[src/rtl/seq_normalizer_16bit_pkg.sv]
// -----------------------------------------------------------------------------
// seq_normalizer_16bit_pkg
// Shared definitions for the iterative 16-bit normalizer:
//   - DATA_W / CNT_W : operand width (16) and shift-count width (4)
//   - DIR_LEFT / DIR_RIGHT : direction encodings (toward bit 15 / toward bit 0)
//   - state_t : controller states IDLE, SHIFT, DONE
// -----------------------------------------------------------------------------
package seq_normalizer_16bit_pkg;

  localparam int DATA_W = 16;
  localparam int CNT_W  = 4;

  localparam logic DIR_LEFT  = 1'b0;
  localparam logic DIR_RIGHT = 1'b1;

  typedef enum logic [1:0] {
    IDLE  = 2'd0,
    SHIFT = 2'd1,
    DONE  = 2'd2
  } state_t;

endpackage

[src/rtl/seq_normalizer_16bit_norm_step.sv]
// -----------------------------------------------------------------------------
// norm_step_16bit
// One cycle of normalization work, purely combinational.
// Ports:
//   data      in  16  current working word
//   dir       in  1   DIR_LEFT: target bit 15, DIR_RIGHT: target bit 0
//   next_data out 16  data shifted one place toward the target, zero-filled
//   hit       out 1   target bit of data is already set
//   is_zero   out 1   data is all zeros
// -----------------------------------------------------------------------------
module norm_step_16bit
  import seq_normalizer_16bit_pkg::*;
(
  input  logic [DATA_W-1:0] data,
  input  logic              dir,
  output logic [DATA_W-1:0] next_data,
  output logic              hit,
  output logic              is_zero
);

  always_comb begin
    is_zero   = (data == '0);
    hit       = data[DATA_W-1];
    next_data = {data[DATA_W-2:0], 1'b0};
    if (dir == DIR_RIGHT) begin
      hit       = data[0];
      next_data = {1'b0, data[DATA_W-1:1]};
    end
  end

endmodule

[src/rtl/seq_normalizer_16bit.sv]
// -----------------------------------------------------------------------------
// seq_normalizer_16bit
// Iterative normalizer: shifts the operand one place per cycle until its
// leading one sits at bit 15 (or, in right mode, its trailing one at bit 0),
// and reports the normalized word and the number of places shifted.
//
// Optional feature macro: NORM_BIDIR_EN
//   defined   -> 'choice' port exists; choice=1 normalizes toward bit 0.
//   undefined -> no 'choice' port; left (MSB) normalization only.
//
// Ports:
//   clk    in  1   clock, rising edge
//   reset  in  1   synchronous, active-high
//   start  in  1   request, honoured only while ready=1
//   a      in  16  operand, captured on the accepted start
//   choice in  1   direction, 0=left 1=right (NORM_BIDIR_EN only)
//   ready  out 1   idle, able to accept start
//   done   out 1   one-cycle pulse; y/amt/zero valid from this cycle on
//   y      out 16  normalized word
//   amt    out 4   positions shifted (0..15)
//   zero   out 1   operand was zero (y=0, amt=0)
//
// Latency from the accepting edge: SHIFT lasts amt+1 cycles, done arrives in
// cycle amt+2. Results hold until the next DONE, except zero, which clears on
// every accepted start.
// -----------------------------------------------------------------------------
module seq_normalizer_16bit
  import seq_normalizer_16bit_pkg::*;
(
  input  logic              clk,
  input  logic              reset,
  input  logic              start,
  input  logic [DATA_W-1:0] a,
`ifdef NORM_BIDIR_EN
  input  logic              choice,
`endif
  output logic              ready,
  output logic              done,
  output logic [DATA_W-1:0] y,
  output logic [CNT_W-1:0]  amt,
  output logic              zero
);

  // A nonzero operand terminates by the 15th shift, so saturation never
  // engages in practice; it only keeps the counter bounded by construction.
  function automatic logic [CNT_W-1:0] sat_inc(input logic [CNT_W-1:0] v);
    return (v == '1) ? v : v + 1'b1;
  endfunction

  state_t state, state_nxt;

  logic [DATA_W-1:0] data_p0;
  logic [CNT_W-1:0]  cnt_p0;
  logic              dir_sel;
  logic [DATA_W-1:0] step_data;
  logic              step_hit;
  logic              step_zero;
  logic              finish;

`ifdef NORM_BIDIR_EN
  logic dir_p0;
  assign dir_sel = dir_p0;
`else
  assign dir_sel = DIR_LEFT;
`endif

  norm_step_16bit u_step (
    .data      (data_p0),
    .dir       (dir_sel),
    .next_data (step_data),
    .hit       (step_hit),
    .is_zero   (step_zero)
  );

  // SHIFT ends when the word is empty or the target bit is already in place.
  assign finish = step_zero | step_hit;

  always_ff @(posedge clk) begin
    if (reset) state <= IDLE;
    else       state <= state_nxt;
  end

  always_comb begin
    state_nxt = state;
    ready     = 1'b0;
    done      = 1'b0;
    case (state)
      IDLE: begin
        ready = 1'b1;
        if (start) state_nxt = SHIFT;
      end
      SHIFT: begin
        if (finish) state_nxt = DONE;
      end
      DONE: begin
        done      = 1'b1;
        state_nxt = IDLE;
      end
      default: state_nxt = IDLE;
    endcase
  end

  // ---- stage 0: working register and shift counter; output registers load
  // on the edge that enters DONE so results are valid alongside done ----
  always_ff @(posedge clk) begin
    if (reset) begin
      data_p0 <= '0;
      cnt_p0  <= '0;
`ifdef NORM_BIDIR_EN
      dir_p0  <= DIR_LEFT;
`endif
      y       <= '0;
      amt     <= '0;
      zero    <= 1'b0;
    end else begin
      case (state)
        IDLE: begin
          if (start) begin
            data_p0 <= a;
            cnt_p0  <= '0;
`ifdef NORM_BIDIR_EN
            dir_p0  <= choice;
`endif
            zero    <= 1'b0;
          end
        end
        SHIFT: begin
          if (finish) begin
            y    <= data_p0;
            amt  <= cnt_p0;
            zero <= step_zero;
          end else begin
            data_p0 <= step_data;
            cnt_p0  <= sat_inc(cnt_p0);
          end
        end
        default: ;
      endcase
    end
  end

endmodule

[config.mk]
export PLATFORM = ihp-sg13g2
export DESIGN_NAME = seq_normalizer_16bit
export DESIGN_NICKNAME = d
export VERILOG_FILES = /design/src/rtl/seq_normalizer_16bit_pkg.sv /design/src/rtl/seq_normalizer_16bit_norm_step.sv /design/src/rtl/seq_normalizer_16bit.sv
export SDC_FILE = /design/constraint.sdc
export NUM_CORES = 1
export LEC_CHECK = 0
export ABC_AREA = 0
export BUFFER_PORTS_ARGS = -buffer_cell sg13g2_buf_2
export CORE_UTILIZATION = 60
export CTS_CLUSTER_SIZE = 7
export DETAILED_ROUTE_END_ITERATION = 8
export PLACE_DENSITY = 0.91
export SYNTH_ARGS = -nofsm -noshare
export SYNTH_HDL_FRONTEND = slang
export SYNTH_SLANG_ARGS = --single-unit
[constraint.sdc]
create_clock -name clk -period 3.2 [get_ports clk]
set_input_delay 0.32 -clock clk [delete_from_list [all_inputs] [get_ports clk]]
set_output_delay 0.32 -clock clk [all_outputs]
set_load 0.02 [all_outputs]
==> results of run 1 <==
[flip-flops by register name (all words and copies together) (netlist names)]
name,cells
state,2
data_p0,16
amt,4
y,16
cnt_p0,4
zero,1
[worst reg2reg max path: stages (launching register included)]
cell and delay, ns:
dfrbpq_1 0.23, nor4_1 0.27, nand4_1 0.42, a21oi_2 0.30
buf_1 0.24, nand2_1 0.09, a21oi_1 0.09
[worst max path at each step]
| stage | cells past startpoint | endpoint | slack, ns | from |
|---|---|---|---|---|
| after floorplan | 7 | y[10] | 2.05 | data_p0[1] |
| after global placement | 6 | y[11] | 1.55 | data_p0[7] |
| after detailed placement | 6 | y[13] | 1.45 | data_p0[8] |
| after CTS | 6 | y[13] | 1.39 | data_p0[8] |
| after global routing | 6 | y[13] | 1.20 | data_p0[8] |
| final | 6 | y[13] | 1.42 | data_p0[8] |
[report_power, final]
| part | total (mW) | switching (mW) | internal (mW) |
|---|---|---|---|
| clock network | 0.232 | 0.124 | 0.108 |
| registers | 0.796 | 0.0260 | 0.770 |
| logic | 0.135 | 0.0827 | 0.0520 |
[final cells by class]
class / count / area share
sequential: 43 / 0.447
tie: 43 / 0.0663
timing repair buffer: 61 / 0.110
inverter: 2 / 0.00231
clock inverter: 5 / 0.00578
clock buffer: 9 / 0.0277
multi-input combinational: 163 / 0.341
[cell families (layout without fill, tap and decap cells)]
family / Yosys count / count (layout) / synth area share
other cells: 1 / 43 / 0.00186
buf+inv: 19 / 77 / 0.0483
flops: 43 / 43 / 0.539
compound gates: 47 / 47 / 0.147
mux: 2 / 2 / 0.00929
simple gates: 114 / 114 / 0.254
[routing by layer]
metal / global-route usage / up-vias / part of all wire
Metal4: 0.00455 / 2 / 0.051
Metal1: - / 974 / -
Metal5: 0 / - / 0.00027
Metal3: 0.110 / 79 / 0.41
Metal2: 0.214 / 837 / 0.54
[cells in the mapped netlist (9+ instances only)]
library cell  count
a221oi_1         14
nand2_2          11
a21oi_1          14
nand2_1          32
nor2_1           19
dfrbpq_1         43
buf_1             9
nor3_1           16
a21oi_2          11
and2_1           19
[through the flow]
stage	hold WS (ns)	power [mW]	cells	cell area [um2]
after global placement	0.285	0.930	312	4550
after floorplan	0.276	0.897	268	4210
after detailed placement	0.291	0.936	312	4550
after global routing	0.220	1.20	326	4710
after CTS	0.224	1.16	326	4710
final	0.232	1.16	326	4710
==> run_results.csv, run 1 <==
group,metric,value,unit
timing,drv_slew,0,
layout,syn_to_final_growth,20.5,%
logic_synthesis,ys_types,27,
logic_synthesis,synth_top_cells_by_area,"dfrbpq_1 54%, nand2_1 5.9%, a221oi_1 5.2%",
worst_setup_path,crit_family,"simple AND/OR/NAND/NOR gates",
worst_setup_path,critical_path_class,"reg2reg",
logic_synthesis,synth_top_area_frac,0.539,
worst_setup_path,reg2reg_from,"data_p0[8]",
place,hpwl,5.67,mm
timing,drv_fanout,0,
timing,timing.fmax,563,MHz
floorplan,ios,42,
cts,cts_hold_repair.buffers,0,
place,io_buffer_count,41,
worst_setup_path,worst_path_largest_cell_delay,0.42,ns
place,gp_congestion,0.485,
route,firstDrtPassIters,5,
timing,worst_clock_skew,0.00547,ns
floorplan,die_w,116,um
worst_setup_path,rrSetupSlack,1.42,ns
place,place_ws,1.45,ns
worst_setup_path,critPathBufInv,1,
power_and_ir_drop,powerDensity,247,nW/um2
cts,cts_root_buf,"buf_4",
global_routing,overflow,0,
job,cap_violations,0,
logic_synthesis,ys_warn_count,1,
global_routing,grt_max_degree,9,
worst_setup_path,end_kind,"flop",
power_and_ir_drop,vdd_drop_max,6.68,mV
route,drc,0,
route,wl_per_cell,22.6,um
route,vias,1892,
cts,cts_buffers,9,
power_and_ir_drop,p_leak,108,nW
floorplan,rows,20,
worst_setup_path,startpoint_type,"flop",
worst_setup_path,crit_path_max_fanout,8,
worst_setup_path,crit_arrival,1.88,ns
timing,period_share,0.555,
logic_synthesis,ys.flop_type,"dfrbpq_1",
cts,path_clk_slew,0.05,ns
worst_setup_path,required,3.30,ns
cts,clk_latency,0.23,ns
logic_synthesis,syn_inst,226,
floorplan,taps,0,
route,drt_wl_total,7.38,mm
min_path,min_from,"reset",
timing,tightest_slew,0.392,ns
floorplan,die_area,13400,um2
floorplan,start_util,0.645,
layout,seqCellArea,2110,um2
layout,antenna_cells,0,
min_path,holdCritPathClass,"in2reg",
floorplan,die_h,116,um
global_routing,grtUsageTotal,0.0786,
worst_setup_path,critical_path.slowest_cell,"nand4_1",
layout,drive_gt1_frac,0.224,
cts,htree_levels,3,
timing,rsz0062_at_grt,"false",
global_routing,grt_pass1_vias,1918,
worst_setup_path,crit_chain,"nor4_1 > nand4_1 > a21oi_2 > buf_1 > nand2_1 > a21oi_1",
route,drt_iter0_drc,98,
layout,utilization,0.777,
timing,min_period,1.78,ns
logic_synthesis,ys_seq_area_frac,0.539,
worst_setup_path,r2r_end,"y[13]",
layout,multi_input_comb_area,1600,um2
layout,layout_common_cells,"43 x dfrbpq_1, 43 x tiehi, 41 x buf_2",
cts,cts_resized,0,
timing,setup-tns-final,0,ns
cts,cts_buffer_depth,2,
timing,max_slew_margin,0.844,
route,vias_per_cell,5.80,
cts,cts_sinks,43,
min_path,hold_end,"cnt_p0[0]",
min_path,whs_path_depth,2,
logic_synthesis,ys_seq_elements,43,
route,ant_nets,0,
cts,cts_setup_buffers,0,
cts,cts_tree,"done",
timing,finalHoldViolCount,0,
worst_setup_path,rr_worst_depth,6,
layout,n_fill_cell,270,
logic_synthesis,syn_avg_cell_area,17.3,um2
floorplan,fp.coreArea,6060,um2
route,wl_metal3,3.01,mm
route,route.metal4.wl,377,um
route,metal2Wirelength,3.99,mm
outcome,status,"completed",
logic_synthesis,synth_top_area_cell,"dfrbpq_1",
logic_synthesis,netlist_area,3910,um2
timing,setup_viol,0,
layout,fin_nets,342,
timing,timing.final.ws_setup,1.42,ns
global_routing,grt_pass1_wl,12.0,mm
global_routing,antenna_found_initial,0,
Power figures use the tool's default switching activity.
==> run 2: changes to the inputs <==
Settings changed: ABC_AREA 0 to 1, CORE_UTILIZATION 60 to 55, PLACE_DENSITY 0.91 to 0.85.
Clock period 3.2 ns to 1.7 ns, I/O delays scaled along.
==> run 2 against run 1 <==
Against the previous run: final area down 0.46%; sequential power increased by 98%; area after synthesis decreased by 1.3%; fmax rose by 31%; total power rose by 110%; critical path depth up 3; final cell count is 11% higher; non-clock buffer count decreased by 1; combinational power grew to 3.1 times the previous value; critical path type unchanged.
==> run_results.csv, run 2 <==
group,metric,value,unit
timing,timing.fmax,739,MHz
cts,cts_buffer_depth,2,
layout,mostFrequentLayoutCell,"nor2_1",
floorplan,ios,42,
floorplan,die_area,14100,um2
worst_setup_path,end_kind,"flop",
place,place_ws,0.338,ns
floorplan,die_h,119,um
route,wl_per_cell,18.6,um
timing,tightest_slew,0.184,ns
route,vias,1808,
cts,cts_tree,"done",
outcome,status,"completed",
layout,stdcell_count,361,
global_routing,grtUsageTotal,0.0720,
timing,period_share,0.796,
logic_synthesis,ys_seq_area_frac,0.546,
floorplan,taps,0,
logic_synthesis,ys_seq_elements,43,
route,firstDrtPassIters,4,
cts,cts_root_buf,"buf_4",
min_path,holdCritPathClass,"in2reg",
floorplan,start_util,0.585,
place,io_buffer_count,41,
route,drt_wl_total,6.70,mm
worst_setup_path,crit_family,"simple AND/OR/NAND/NOR gates",
worst_setup_path,required,1.81,ns
cts,cts_resized,0,
global_routing,antenna_found_initial,0,
route,drt_iter0_drc,92,
logic_synthesis,syn_inst,259,
timing,setup-tns-final,0,ns
layout,antenna_cells,0,
timing,min_period,1.35,ns
logic_synthesis,netlist_area,3860,um2
worst_setup_path,worst_path_largest_cell_delay,0.21,ns
global_routing,grt_pass1_vias,1895,
logic_synthesis,ys_types,15,
timing,hold_slack,0.0759,ns
logic_synthesis,synth.most_common_cell,"nor2_1",
logic_synthesis,ys_warn_count,1,
worst_setup_path,startpoint_type,"flop",
cts,cts_hold_repair.buffers,0,
power_and_ir_drop,vdd_drop_max,4.61,mV
timing,max_slew_margin,0.926,
floorplan,rows,21,
timing,timing.final.ws_setup,0.346,ns
cts,clk_latency,0.23,ns
cts,cts_setup_buffers,0,
layout,fin_nets,377,
worst_setup_path,crit_arrival,1.46,ns
route,ant_nets,0,
route,vias_per_cell,5.01,
timing,setup_viol,0,
timing,finalHoldViolCount,0,
global_routing,grt_max_degree,9,
logic_synthesis,synth_top_cells_by_area,"dfrbpq_1 55%, nor2_1 16%, a21oi_1 8.2%",
job,cap_violations,0,
power_and_ir_drop,powerDensity,518,nW/um2
cts,path_clk_slew,0.04,ns
place,hpwl,5.32,mm
route,drc,0,
layout,drive_gt1_frac,0.147,
worst_setup_path,crit_chain,"nor2_1 > nand2_1 > nor2_1 > nand3_1 > nand2_1 > inv_1 > buf_1 > nor2_1 > nor3_1",
floorplan,fp.coreArea,6590,um2
worst_setup_path,critical_path_class,"reg2reg",
timing,worst_clock_skew,0.00263,ns
timing,rsz0062_at_grt,"false",
cts,cts_buffers,9,
worst_setup_path,cpMostUsedCell,"nor2_1",
layout,syn_to_final_growth,21.5,%
global_routing,grt_pass1_wl,11.3,mm
cts,cts_sinks,43,
logic_synthesis,synth_top_area_frac,0.546,
worst_setup_path,critPathBufInv,2,
place,gp_congestion,0.486,
layout,reg_top3,"data_p0 x16, y x16",
logic_synthesis,synth_common_cells,"84 x nor2_1, 43 x dfrbpq_1, 35 x a21oi_1",
floorplan,die_w,119,um
timing,drv_slew,0,
logic_synthesis,ys.flop_type,"dfrbpq_1",
layout,n_fill_cell,368,
timing,drv_fanout,0,
global_routing,overflow,0,
logic_synthesis,syn_avg_cell_area,14.9,um2
place,placed_cells,347,
worst_setup_path,crit_path_max_fanout,8,
logic_synthesis,synth_top_area_cell,"dfrbpq_1",
layout,layout_common_cells,"84 x nor2_1, 43 x dfrbpq_1, 43 x tiehi",
cts,htree_levels,3,
worst_setup_path,critical_path.slowest_cell,"dfrbpq_1",
power_and_ir_drop,p_leak,131,nW
[run 2: worst reg2reg max path, delay by kind of cell, from the launching register on]
kind,cells,stage delay [ns]
flip-flops,1,0.21
buffers and inverters,2,0.33
AND/OR/NAND/NOR,7,0.70
[run 2: stage by stage]
step | cell area (um2) | util | power [mW]
2_1_floorplan | 4160 | - | 1.89
3_3_place_gp | 4530 | 0.687 | 2.00
3_5_place_dp | 4530 | 0.687 | 2.01
4_1_cts | 4690 | 0.711 | 2.44
5_1_grt | 4690 | 0.711 | 2.55
6_report | 4690 | 0.711 | 2.43
[run 2: cell families after synthesis]
| family | synth area share |
|---|---|
| AO/OA/AOI/OAI | 0.0884 |
| buffers and inverters | 0.0513 |
| flip-flops | 0.546 |
| other | 0.00188 |
| AND/OR/NAND/NOR | 0.312 |
[run 2: where the power goes]
group	internal, mW	total, mW	switching, mW
clock	0.203	0.430	0.227
combinational	0.156	0.418	0.262
sequential	1.52	1.58	0.0551
[run 2: path summary, 6_finish.rpt]
kind                            startpoint         to  slack, ns  depth (start not counted)
worst min register to register   cnt_p0[3]  cnt_p0[3]       0.31                          2
worst min-delay path                 reset   state[0]       0.08                          2
worst max-delay path            data_p0[4]       y[3]       0.35                          9
worst max register to register  data_p0[4]       y[3]       0.35                          9
[run 2: layout make-up]
cell class                 instances  area (um2)  share of cell area
clock buffer                       9         131              0.0279
clock inverter                     5        27.2             0.00581
multi-input combinational        191        1550               0.330
tie                               43         312              0.0666
inverter                          10        54.4              0.0116
timing repair buffer              60         510               0.109
sequential                        43        2110               0.449
[run 2: per-layer routing]
metal   vias to the layer above  routed length [um]  track usage
Metal1                     1023                   -            -
Metal2                      760                3680        0.184
Metal4                        0                 123            0
Metal5                        -                   0            0
Metal3                       25                2890        0.112
==> run 3: changes to the inputs <==
Settings changed: ABC_AREA 1 to 0, CORE_UTILIZATION 55 to 50, PLACE_DENSITY 0.85 to 0.81.
Clock period 1.7 ns to 1.2 ns, I/O delays scaled along.
==> run 3 against run 2 <==
Against the previous run: the flow now finishes with violations (negative setup slack); total power increased by 34%; clock skew grew 0.0032 ns; clock-buffer cell count unchanged; critical path depth decreased by 1; sequential power up 33%; global-route usage grew 0.25 points; hold slack worse by 0.047 ns; highest routed layer unchanged; non-clock buffer count up 31; clock power up 45%; via count increased by 11%.
==> run_results.csv, run 3 (same netlist as run 1, synthesis figures left out) <==
group,metric,value,unit
worst_setup_path,crit_arrival,1.33,ns
worst_setup_path,rrSetupSlack,-0.03,ns
worst_setup_path,end_kind,"flop",
layout,drive_gt1_frac,0.323,
power_and_ir_drop,p_clk_frac,0.193,
cts,cts_buffers,9,
route,drc,0,
cts,cts_buffer_depth,2,
worst_setup_path,cpMostUsedCell,"a21oi_2",
power_and_ir_drop,swShare,0.209,
global_routing,antenna_found_initial,0,
timing,setup-tns-final,-0.101,ns
layout,n_fill_cell,371,
outcome,violations,"negative setup slack",
min_path,whs_path_depth,2,
layout,fin_nets,372,
power_and_ir_drop,intPower,2.57,mW
floorplan,fp.coreArea,7640,um2
place,placed_area,4780,um2
global_routing,grt_pass1_vias,2032,
power_and_ir_drop,power_switching,0.679,mW
worst_setup_path,critical_path_class,"reg2reg",
power_and_ir_drop,p_comb_frac,0.162,
timing,finalHoldViolCount,0,
timing,max_slew_margin,0.916,
route,drt_iter0_drc,195,
route,vias_per_cell,5.62,
timing,drv_fanout,0,
min_path,holdCritPathClass,"in2reg",
layout,antenna_cells,0,
worst_setup_path,critical_path.slowest_cell,"dfrbpq_1",
route,vias,2000,
power_and_ir_drop,vdd_drop_max,6.84,mV
global_routing,grt_max_degree,9,
layout,layout_common_cells,"46 x buf_2, 43 x tiehi, 39 x dfrbpq_1",
job,cap_violations,0,
worst_setup_path,crit_family,"simple AND/OR/NAND/NOR gates",
floorplan,ios,42,
route,ant_nets,0,
cts,cts_sinks,43,
timing,period_share,1.02,
timing,worst_clock_skew,0.00587,ns
route,wl_per_cell,23.7,um
worst_setup_path,startpoint_type,"flop",
layout,utilization,0.686,
global_routing,overflow,0,
layout,syn_to_final_growth,34.0,%
route,firstDrtPassIters,4,
floorplan,taps,0,
cts,clk_latency,0.23,ns
min_path,min_from,"reset",
power_and_ir_drop,powerDensity,620,nW/um2
place,io_buffer_count,41,
worst_setup_path,rr_worst_depth,8,
floorplan,die_h,123,um
cts,path_clk_slew,0.05,ns
floorplan,die_w,123,um
timing,tightest_slew,0.210,ns
timing,min_period,1.23,ns
timing,drv_slew,0,
timing,hold_slack,0.0285,ns
power_and_ir_drop,p_leak,181,nW
timing,timing.final.ws_setup,-0.0262,ns
outcome,status,"complete, but fails checks",
cts,cts_hold_repair.buffers,0,
floorplan,start_util,0.512,
floorplan,die_area,15200,um2
layout,mostFrequentLayoutCell,"buf_2",
worst_setup_path,critPathBufInv,3,
layout,reg_top3,"data_p0 x16, y x16",
cts,htree_levels,3,
worst_setup_path,required,1.30,ns
place,place_ws,-0.0996,ns
timing,rsz0062_at_grt,"true",
worst_setup_path,worst_path_largest_cell_delay,0.20,ns
place,hpwl,6.15,mm
power_and_ir_drop,power_frac_seq,0.646,
timing,setup_viol,12,
layout,final_area,5240,um2
route,drt_wl_total,8.42,mm
worst_setup_path,reg2reg_from,"data_p0[9]",
timing,timing.fmax,816,MHz
global_routing,grt_pass1_wl,12.7,mm
min_path,hold_end,"y[14]",
worst_setup_path,crit_chain,"nor4_1 > nand4_1 > buf_4 > a21oi_2 > buf_8 > buf_16 > nand2_2 > a21oi_2",
worst_setup_path,r2r_end,"y[10]",
worst_setup_path,crit_path_max_fanout,6,
global_routing,grtUsageTotal,0.0744,
floorplan,rows,23,
cts,cts_tree,"done",
cts,cts_root_buf,"buf_4",
place,gp_congestion,0.491,
run 3: cell types whose count changed in the layout (fill, tap and decap cells not counted), sizes merged, moves of 3 or more:
cell    change
a21oi      -11
a221oi     +14
a22oi       +3
and2       +19
buf        +31
inv         -8
nand2      +19
nand3       -4
nor2       -67
nor2b      -14
nor3        -3
nor4        +5
run 3: worst max-delay path by stage:
| stage | startpoint | endpoint | depth (start not counted) |
|---|---|---|---|
| final | data_p0[9] | y[10] | 8 |
| after global routing | data_p0[8] | y[0] | 7 |
| after CTS | data_p0[13] | amt[3] | 7 |
| after detailed placement | data_p0[0] | amt[1] | 7 |
| after global placement | data_p0[0] | y[7] | 7 |
| after floorplan | data_p0[1] | y[10] | 7 |
run 3: layer usage:
metal / global-route usage / wire, um
Metal2: 0.208 / 4970
Metal4: 0.00339 / 262
Metal5: 0 / 0
Metal3: 0.101 / 3190
run 3: what timing repair did:
item	in CTS	in global routing
cloned	0	0
setup buffers	4	5
endpoints found under the setup margin	35	37
pin swaps	4	7
gates resized for setup	9	30
run 3: layout make-up:
class | instances | area [um2] | share of cell area
clock buffers | 9 | 131 | 0.0249
flip-flops and latches | 43 | 2110 | 0.404
repair buffers | 91 | 914 | 0.175
tie cells | 43 | 312 | 0.0596
clock inverters | 5 | 27.2 | 0.00520
inverters | 2 | 10.9 | 0.00208
multi-input cells | 163 | 1730 | 0.330
run 3: stage by stage:
stage	total power, mW	instances
2_1_floorplan	2.39	268
3_3_place_gp	2.55	335
3_5_place_dp	2.56	335
4_1_cts	3.19	353
5_1_grt	3.36	356
6_report	3.25	356
run 3: worst reg2reg max path, stage delays in order, from the launching register on:
cell and delay, ns:
dfrbpq_1 0.20, nor4_1 0.19, nand4_1 0.16, buf_4 0.13
a21oi_2 0.11, buf_8 0.12, buf_16 0.08, nand2_2 0.06
a21oi_2 0.06
run 3: power by group through the flow:
stage | Clock, mW | Combinational, mW | Sequential [mW]
CTS | 0.631 | 0.473 | 2.09
detailed placement | 0 | 0.454 | 2.11
global route | 0.690 | 0.573 | 2.10
global placement | 0 | 0.439 | 2.11
finish | 0.625 | 0.526 | 2.10
floorplan | 0 | 0.263 | 2.13
